===== src/rtl/hazard_scoreboard.sv =====
// hazard_scoreboard: RAW hazard unit between DC and EX that stalls issue while a used source has in-flight writes.
// Define HAZARD_SCOREBOARD_FWD_EN to enable writeback bypass of the register that retires this cycle.
module hazard_scoreboard #(
  parameter int NUM_REGS     = 32,
  parameter int REG_IDX_W    = 5,
  parameter int NUM_SRC      = 2,
  parameter int MAX_INFLIGHT = 3,
  parameter int WIDTH        = 32
) (
  input  logic                         clk,
  input  logic                         rst,
  input  logic                         issue_valid,
  input  logic                         issue_writes,
  input  logic [REG_IDX_W-1:0]         issue_rd,
  input  logic [NUM_SRC*REG_IDX_W-1:0] src_idx,
  input  logic [NUM_SRC-1:0]           src_used,
  input  logic                         wb_valid,
  input  logic [REG_IDX_W-1:0]         wb_rd,
  input  logic [WIDTH-1:0]             wb_data,
  input  logic                         cancel_valid,
  input  logic [REG_IDX_W-1:0]         cancel_rd,
  output logic                         stall,
  output logic [NUM_REGS-1:0]          pending,
  output logic                         err,
  output logic [NUM_SRC-1:0]           fwd_sel,
  output logic [NUM_SRC*WIDTH-1:0]     fwd_data
);
  localparam int CNT_W = $clog2(MAX_INFLIGHT + 1);
  logic [CNT_W-1:0] cnt    [NUM_REGS];
  logic [CNT_W-1:0] cnt_nx [NUM_REGS];
  logic [NUM_REGS-1:0] uflow;
  logic [NUM_SRC-1:0] hz;
  logic str_hz, accept;
  assign str_hz = issue_writes && issue_rd != '0 && cnt[issue_rd] == CNT_W'(MAX_INFLIGHT);
  assign stall  = issue_valid && (|hz || str_hz);
  assign accept = issue_valid && !stall;
  // A full register stalls issue, so the sum never exceeds MAX_INFLIGHT and the top bit is a pure sign.
  for (genvar r = 0; r < NUM_REGS; r++) begin : g_reg
    logic inc, dwb, dcn;
    logic [CNT_W:0] sum;
    assign inc = (r != 0) && accept && issue_writes && issue_rd == REG_IDX_W'(r);
    assign dwb = (r != 0) && wb_valid && wb_rd == REG_IDX_W'(r);
    assign dcn = (r != 0) && cancel_valid && cancel_rd == REG_IDX_W'(r);
    assign sum = {1'b0, cnt[r]} + (CNT_W+1)'(inc) - (CNT_W+1)'(dwb) - (CNT_W+1)'(dcn);
    assign uflow[r] = sum[CNT_W];
    assign cnt_nx[r] = uflow[r] ? '0 : sum[CNT_W-1:0];
    assign pending[r] = cnt[r] != '0;
  end
  for (genvar k = 0; k < NUM_SRC; k++) begin : g_src
    logic [REG_IDX_W-1:0] s;
    logic live;
    assign s = src_idx[k*REG_IDX_W +: REG_IDX_W];
    assign live = src_used[k] && s != '0 && cnt[s] != '0;
`ifdef HAZARD_SCOREBOARD_FWD_EN
    // Bypass only when this writeback retires the last in-flight write (a same-edge cancel may retire the other).
    logic byp;
    assign byp = wb_valid && wb_rd == s &&
                 {1'b0, cnt[s]} == (CNT_W+1)'(1) + (CNT_W+1)'(cancel_valid && cancel_rd == s);
    assign hz[k] = live && !byp;
    assign fwd_sel[k] = live && byp;
    assign fwd_data[k*WIDTH +: WIDTH] = (live && byp) ? wb_data : '0;
`else
    assign hz[k] = live;
    assign fwd_sel[k] = 1'b0;
    assign fwd_data[k*WIDTH +: WIDTH] = '0;
`endif
  end
`ifndef HAZARD_SCOREBOARD_FWD_EN
  logic unused_wb;
  assign unused_wb = ^wb_data;
`endif
  always_ff @(posedge clk or posedge rst) begin
    if (rst) begin
      cnt <= '{default: '0};
      err <= 1'b0;
    end else begin
      cnt <= cnt_nx;
      err <= err || |uflow;
    end
  end
endmodule


===== config.mk =====
export PLATFORM = asap7
export DESIGN_NAME = hazard_scoreboard
export DESIGN_NICKNAME = d
export VERILOG_FILES = /design/src/rtl/hazard_scoreboard.sv
export SDC_FILE = /design/constraint.sdc
export NUM_CORES = 1
export LEC_CHECK = 0
export ABC_AREA = 1
export BUFFER_PORTS_ARGS = -buffer_cell BUFx2_ASAP7_75t_R
export CAP_MARGIN = 20
export CORE_ASPECT_RATIO = 0.5
export CORE_MARGIN = 0.5
export CORE_UTILIZATION = 63
export CORNER = WC
export CTS_BUF_LIST = BUFx4_ASAP7_75t_R
export DETAILED_ROUTE_END_ITERATION = 10
export HOLD_SLACK_MARGIN = 3.0
export PLACE_DENSITY = 0.9
export SYNTH_ARGS = -nofsm -noshare
export SYNTH_HDL_FRONTEND = slang
export SYNTH_SLANG_ARGS = --single-unit

===== constraint.sdc =====
# times in ps, capacitances in fF
create_clock -name clk -period 895 [get_ports clk]
set_input_delay 0 -clock clk [delete_from_list [all_inputs] [get_ports clk]]
set_output_delay 0 -clock clk [all_outputs]
set_load 10 [all_outputs]

After elaboration in Yosys (flattened, before gate mapping)
Index checks and enable logic that the tools add are counted.
Word-level totals
  flip-flop bits (word level): 63
  bits in latches: 0
  RAM bits: 0
  ROM bits: 0
  output and inout bits: 100
  logic and storage cells: 408
  memories kept: 0
Operators by class
  add/sub/neg operators: 93
  multiply operators: 0
  divide/modulo/power cells: 0
  magnitude comparators: 3
  equal/unequal tests: 94
  shift-type cells: 0
  mux-type cells: 40
  bitwise gates (word level): 3
  reductions and logical operators: 143
Operator list (number)
  $eq 5x5->1 const B: 48
  $sub 3x1->3: 62
  $eq 5x4->1 const B: 24
  $logic_and 1x1->1: 102
  $add 2x1->3: 31
  $mux 2: 37
  $reduce_bool 2->1: 33
  $eq 5x3->1 const B: 12
  $reduce_or 31->1: 1
  $bmux 2 s5: 3
  $eq 5x2->1 const B: 6
  $ge 6x6->1 const B: 3
  $not 5->6: 3
  $eq 5x1->1 const B: 3
  $reduce_bool 5->1: 3
  $eq 2x2->1 const B: 1
  $logic_or 1x1->1: 2
  $reduce_or 2->1: 1
  $logic_not 1->1: 1

Longest topological paths before layout
Gate-level depths: netlist of run 1.
  depth in word-level cells: 18
  mapped depth: 19
  gate-level depth less buffers: 18

Least setup slack after synthesis of run 1
Ideal clock, no wire load.
  kind: reg2reg
  start: reg cnt[18] (netlist bit)
  end: reg err
  data arrival time: 649.1 ps
  data required time: 860.1 ps
  setup slack: 211.0 ps
  cell stages (with the launch flop): 18
  cell sequence: DFFASRHQNx1 > NAND2x1 > OA21x2 > OAI21x1 > NAND2x1 > AOI21x1 > NOR2x1 > NAND2x1 > NAND2x2 > NOR3x2 > BUFx12f > NAND3x1 > OAI21x1 > NAND2x1 > NOR2x1 > NAND2x2 > NOR2x2 > NAND2x2
On the way
  longest elaborated chain between the ends: 17
  elaborated cells on any way between the ends: 147
RTL lines
  start: declaration: line 29  | logic [CNT_W-1:0] cnt [NUM_REGS];
  start signal: assignment: line 77  | cnt <= cnt_nx;
  $bmux 2 s5: line 53  | assign live = src_used[k] && s != '0 && cnt[s] != '0;
  $mux 2 (implied by the code) (2 in series): line 53
  $reduce_bool 2->1: line 53
  $logic_and 1x1->1: line 53
  $reduce_or 2->1: line 35  | assign stall = issue_valid && (|hz || str_hz);
  $logic_or 1x1->1: line 35
  $logic_and 1x1->1: line 35
  $logic_not 1->1: line 36  | assign accept = issue_valid && !stall;
  $logic_and 1x1->1: line 36
  $logic_and 1x1->1 (2 in series): line 41  | assign inc = (r != 0) && accept && issue_writes && issue_rd == REG_IDX_W'(r);
  $add 2x1->3: line 44  | assign sum = {1'b0, cnt[r]} + (CNT_W+1)'(inc) - (CNT_W+1)'(dwb) - (CNT_W+1)'(dcn);
  $sub 3x1->3 (2 in series): line 44
  $reduce_or 31->1 (*): line 78  | err <= err || |uflow;
  $logic_or 1x1->1 (*): line 78
  end signal: assignment: line 78
  end: declaration: line 24  | output logic err,
Every way passes the cells marked *; elsewhere a longest branch is shown, timed or not. The select of a mux whose other input is x is not followed.

Worst setup path after layout of run 1
  start: reg cnt[54] (netlist bit)
  end: reg err
The elaborated chain is that of the path after synthesis.

==> results of run 1 <==
==> stage by stage <==
step | power [mW] | cells | hold slack, ps | area (um2)
2_1_floorplan | 0.375 | 1037 | 44.7 | 112
3_3_place_gp | 0.410 | 1067 | 59.1 | 110
3_5_place_dp | 0.415 | 1067 | 61.6 | 110
4_1_cts | 0.457 | 1085 | 7.86 | 112
5_1_grt | 0.473 | 1085 | 12.1 | 112
6_report | 0.459 | 1085 | 8.42 | 112
==> cell usage in the layout (no fill, tap or decap), types with 32 or more instances in the layout <==
cell type,n
AND2x2,32
AND5x1,54
OAI21x1,53
NOR2x1,133
TIELOx1,67
BUFx2,69
AO21x1,34
TIEHIx1,63
AOI21x1,34
NAND2x1,81
INVx1,133
DFFASRHQNx1,63
==> how the worst min path moves through the flow <==
stage               to  slack [ps]
6_report       cnt[24]           8
3_5_place_dp   cnt[24]          62
4_1_cts        cnt[24]           8
3_3_place_gp   cnt[24]          59
5_1_grt        cnt[25]          12
2_1_floorplan    stall          45
==> critical path: stages, from the launching register on <==
cell and delay (ps):
DFFASRHQNx1 119, NAND2x1 63, AOI21x1 31, NAND2x1 26
NOR2x1 21, OAI21x1 22, NAND2x1 19, NOR2x1 19
NAND2x1 23, NAND2x2 34, NOR3x2 71, BUFx3 94
NAND3x1 62, OAI21x1 30, NAND2x1 33, NOR2x1 33
NAND2x2 23, NOR2x2 21, NAND2x2 18
==> final cells by class <==
type,instances,area (um2)
clock inverters,5,0.306
repair buffers,70,5.12
multi-input cells,600,67.2
tie cells,130,5.69
clock buffers,11,1.12
fillers,800,51.6
flip-flops and latches,63,23.9
inverters,140,6.28
well taps,66,1.92
==> where the power goes <==
group	internal [mW]	switching (mW)	total, mW
Sequential	0.0907	0.0313	0.122
Clock	0.0184	0.0243	0.0428
Combinational	0.0827	0.211	0.294
Total	0.192	0.266	0.459
==> flip-flops by register name, indices dropped and copies added (netlist names) <==
signal  cells
err         1
cnt        62
==> layer usage <==
metal,share of wire (%),track usage [%]
M3,48,33.0
M2,28,35.0
M7,0,0
M4,21,7.24
M6,0.32,0
M5,2.8,3.12
==> cell families (layout without fill, tap and decap cells) <==
| logic type | count (synthesis) | in the layout | share of synthesized area (%) |
|---|---|---|---|
| flip-flops | 63 | 63 | 22.4 |
| buffers and inverters | 244 | 226 | 14.3 |
| AO/OA/AOI/OAI | 166 | 166 | 18.1 |
| AND/OR/NAND/NOR | 373 | 373 | 35.4 |
| adder cells (fa/ha/maj) | 61 | 61 | 9.65 |
| other | 2 | 130 | 0.0822 |
==> impl_results.md, run 1 <==
* H-Tree Depth at 3
* Die H at 10.2 um
* Area delta synth->final at 4.80%
* Clk slew on worst S/H paths at 33 ps
* CTS Hold Bufs at 2
* Synth top area cells: DFFASRHQNx1, NOR2x1, NAND2x1
* First-pass GRT wire length at 3930 um
* CP Max Fanout at 17
* Register area share after synthesis at 22.4%
* Share of post-route cells with drive strength above 1 at 18.4%
* Cell Pwr Density at 4120 mW/mm2
* RSZ-0062 raised after global routing: false
* Row Count at 33
* Worst-Margin Slew at 215 ps
* Post-synthesis cell area at 106 um2
* Reg2Reg Depth at 18
* Critical Path RT at 961 ps
* Commonest cells post-synth: INVx1, NOR2x1, BUFx2, NAND2x1, DFFASRHQNx1
* Setup crit end kind: register
* Die Wd at 19.4 um
* Leakage power figure at 1010 nW
* Final setup viols at 0
* Die area at 197 um2
* Worst Setup EP: err
* Critical Path Start: cnt[54]
* Area leader, netlist: DFFASRHQNx1
* TritonCTS Buffers at 9
* DRC viols at 0
* CP startpoint kind: register
* Routability cong. at 0.635
* Setup TNS Final at 0 ps
* R2R setup slack at 88 ps
* Async S/R FF share, synth at 100%
* Vias in the first global route at 7752
* Worst vdd ir at 1420 uV
* Status: finished, final reports clean
* Synth Instances at 909
* Diodes inserted at 0
* CTS root buf: BUFx4
* Post-synth top flop: DFFASRHQNx1
* Routed length per instance at 2.34 um
* DR WL M3 at 1210 um
* Top cell type's share of synthesized area at 22.4%
* Peak Freq at 1240 MHz
* CTS tree: done
* Post-layout min period at 807 ps
* Nets at 1110
* DP Worst Slack at 98.9 ps
* I/O pin cnt at 165
* Core Region at 163 um2
* Vias/cell at 7.73
* M4 wire len at 534 um
* # port buffers at 65
* Setup Crit Path Kind: reg2reg
* Hold/Removal Path Class: in2async
* Arrival @ worst endpoint at 873 ps
* Slew HR at 32.7%
* Reg2reg end: err
* Sinks on Clock Net at 63
* Max cap viols at 0
* Synth Area per Inst at 0.117 um2
* WL M2 at 707 um
* Post-CTS Setup Repair Bufs at 0
* GR Overflow Total at 0
* Final Max Slew Viols at 0
* Synthesis-stage register bit count at 63
* Vias at 8387
* Initial core utilization at 65.2%
* Largest net degree at the start of global routing at 45
* GRT Total Usage at 16.1%
* Final ANT Viol Nets at 0
* Final Util at 68.4%
* Post-DP HPWL at 1980 um
* CTS resizes at 0
* DRT Wirelength at 2540 um
* Worst r2r src: cnt[54]
* Clk Latency, worst-skew pair at 94 ps
* DR pass1 iterations at 4
* Netlist cell types at 34
* Fin. Hold Viols at 0
* Fin crit share at 90.2%
* Ys Warns at 1
* Clock buffer depth at 2
* Top-count cell post-synth: INVx1
* Worst Slack Setup Final at 88.0 ps
* Clock Skews at 6.47 ps
* DR iter-0 viols at 184
No activity file was read; power rests on OpenSTA's default activity.
==> inputs of run 2 (changes only) <==
- BUFFER_PORTS_ARGS: -buffer_cell BUFx2_ASAP7_75t_R -> unset
- CAP_MARGIN: 20 -> unset
- CORE_UTILIZATION: 63 -> 70
- DONT_BUFFER_PORTS: unset -> 1
- PLACE_DENSITY: 0.9 -> 0.89
==> impl_results.md, run 2 (same netlist as run 1, synthesis figures left out) <==
* Final Util at 72.8% (+4.4 points)
* DRT Wirelength at 2520 um (-0.67%)
* Max cap viols at 0 (unchanged)
* Setup TNS Final at 0 ps (unchanged)
* DR iter-0 viols at 235 (+28%)
* Crit. path cell count at 17 (-1)
* Number of flip-flops in the largest register at 62 (unchanged)
* Fin. Hold Viols at 0 (unchanged)
* Share of post-route cells with drive strength above 1 at 16.0% (-2.5 points)
* CTS Hold Bufs at 11 (+9)
* Post-DP HPWL at 1930 um (-2.6%)
* R2R setup slack at 137 ps (+49 ps)
* Largest net degree at the start of global routing at 33 (-27%)
* Core Region at 150 um2 (-7.9%)
* RSZ-0062 raised after global routing: false
* Arrival @ worst endpoint at 828 ps (-44 ps)
* Buf+Inv Stages, Crit Path at 2 (+1)
* Critical Path Start: cnt[18]
* H-Tree Depth at 3 (unchanged)
* Top Registers: cnt x62, err x1
* Worst vdd ir at 1410 uV (-0.29%)
* CP startpoint kind: register
* Leakage power figure at 983 nW (-2.4%)
* CTS root buf: BUFx4
* Setup crit end kind: register
* Peak Freq at 1320 MHz (+6.5%)
* Clk slew on worst S/H paths at 35 ps (about the same)
* Clk Latency, worst-skew pair at 94 ps (about the same)
* Initial core utilization at 70.8% (+5.6 points)
* Nets at 1080 (-2.7%)
* Reg2Reg Depth at 17 (-1)
* Worst r2r src: cnt[18]
* First-pass GRT wire length at 3840 um (-2.4%)
* Post-layout min period at 758 ps (-49.4 ps)
* Routability cong. at 0.610 (-4.0%)
* Final setup viols at 0 (unchanged)
* Cell Pwr Density at 4150 mW/mm2 (+0.85%)
* TritonCTS Buffers at 9 (unchanged)
* Area delta synth->final at 2.78%
* GRT Total Usage at 17.2% (+1.1 points)
* Post-CTS Setup Repair Bufs at 0 (unchanged)
* Critical-path top delay cell: DFFASRHQNx1
* Critical Path RT at 966 ps (+5 ps)
* Sinks on Clock Net at 63 (unchanged)
* Largest stage delay, worst path at 118 ps (about the same)
* CP delay by family, top: simple AND/OR/NAND/NOR gates
* Setup Crit Path Kind: reg2reg
* DR pass1 iterations at 4 (unchanged)
* Die area at 179 um2 (-9.3%)
* Diodes inserted at 0 (unchanged)
* Fin crit share at 84.6% (-5.5 points)
* Die H at 9.72 um (-4.6%)
* Placed cells at 1026 (-3.8%)
* Reg2reg end: err
* Vias in the first global route at 7562 (-2.5%)
* Worst Setup EP: err
* Worst-Margin Slew at 234 ps (+18.6 ps)
* CTS resizes at 0 (unchanged)
* Row Count at 32 (-3.0%)
* GR Overflow Total at 0 (unchanged)
* I/O pin cnt at 165 (unchanged)
* CP Max Fanout at 16 (-1)
* Final Max Slew Viols at 0 (unchanged)
* Routed length per instance at 2.39 um (+2.3%)
* Vias/cell at 7.97 (+3.1%)
* DRC viols at 0 (unchanged)
* Slew HR at 26.9% (-5.8 points)
* Final ANT Viol Nets at 0 (unchanged)
* Critical-path cell list: NAND2x1 > BUFx2 > OAI21x1 > NAND2x1 > NAND2x1 > AOI21x1 > NAND2x1 > NAND2x2 > NOR3x2 > BUFx6f > NAND3x1 > OAI21x1 > NAND2x1 > NOR2x1 > NAND2x2 > NOR2x2 > NAND2x2
* Most frequent CP cell: NAND2x1
* Biggest register: cnt
* # port buffers at 0 (-100%)
* Clock Skews at 7.02 ps (+0.552 ps)
* Vias at 8388 (+0.012%)
* DP Worst Slack at 142 ps (+42.9 ps)
* Worst Slack Setup Final at 137 ps (+49.4 ps)
* CTS tree: done
* Status: finished, final reports clean
* Most frequent cells in the layout: INVx1, NOR2x1, NAND2x1
* Final Non-Filler Cells at 1053 (-2.9%)
* Clock buffer depth at 2 (unchanged)
* Die Wd at 18.4 um (-4.9%)
* Hold/Removal Path Class: in2reg
run 2: per-layer routing:
layer | wire [um] | vias up | GRT usage [%]
M1 | - | 2887 | -
M7 | 0 | - | 0.0321
M4 | 556 | 162 | 7.93
M3 | 1160 | 1040 | 33.4
M5 | 104 | 12 | 4.41
M2 | 669 | 4287 | 38.0
M6 | 29 | 0 | 1.21
run 2: metrics by stage:
stage / power, mW / hold slack (ps) / area [um2]
final: 0.454 / 3.69 / 109
after global routing: 0.466 / 6.15 / 109
after CTS: 0.450 / 3.39 / 109
after detailed placement: 0.406 / 16.0 / 107
after global placement: 0.401 / 14.5 / 107
after floorplan: 0.375 / 44.7 / 112
run 2: cell type report:
class / instances / area, um2
fillers: 716 / 40.9
multi-input cells: 600 / 67.2
inverters: 140 / 6.28
clock buffers: 10 / 1.02
tie cells: 130 / 5.69
clock inverters: 6 / 0.452
repair buffers: 40 / 2.99
well taps: 64 / 1.87
flip-flops and latches: 63 / 23.9
run 2: worst min-delay path, stage by stage:
cell and delay [ps]:
AND5x1 32, FAx1 27, INVx1 23, NOR2x1 22
NOR2x1 19
run 2: power by group:
part | switching (mW) | internal [mW] | leakage (nW)
registers | 0.0314 | 0.0906 | 140
clock network | 0.0262 | 0.0178 | 23.2
logic | 0.206 | 0.0807 | 820
total | 0.264 | 0.189 | 983
run 2: worst min path at each step:
stage / slack [ps] / cells past startpoint / startpoint / endpoint
after floorplan: 45 / 1 / issue_valid / stall
after global placement: 15 / 1 / rst / cnt[24]
after detailed placement: 16 / 1 / rst / cnt[27]
after CTS: 3 / 5 / cancel_rd[1] / cnt[40]
after global routing: 6 / 5 / cancel_rd[1] / cnt[24]
final: 4 / 5 / cancel_rd[1] / cnt[24]
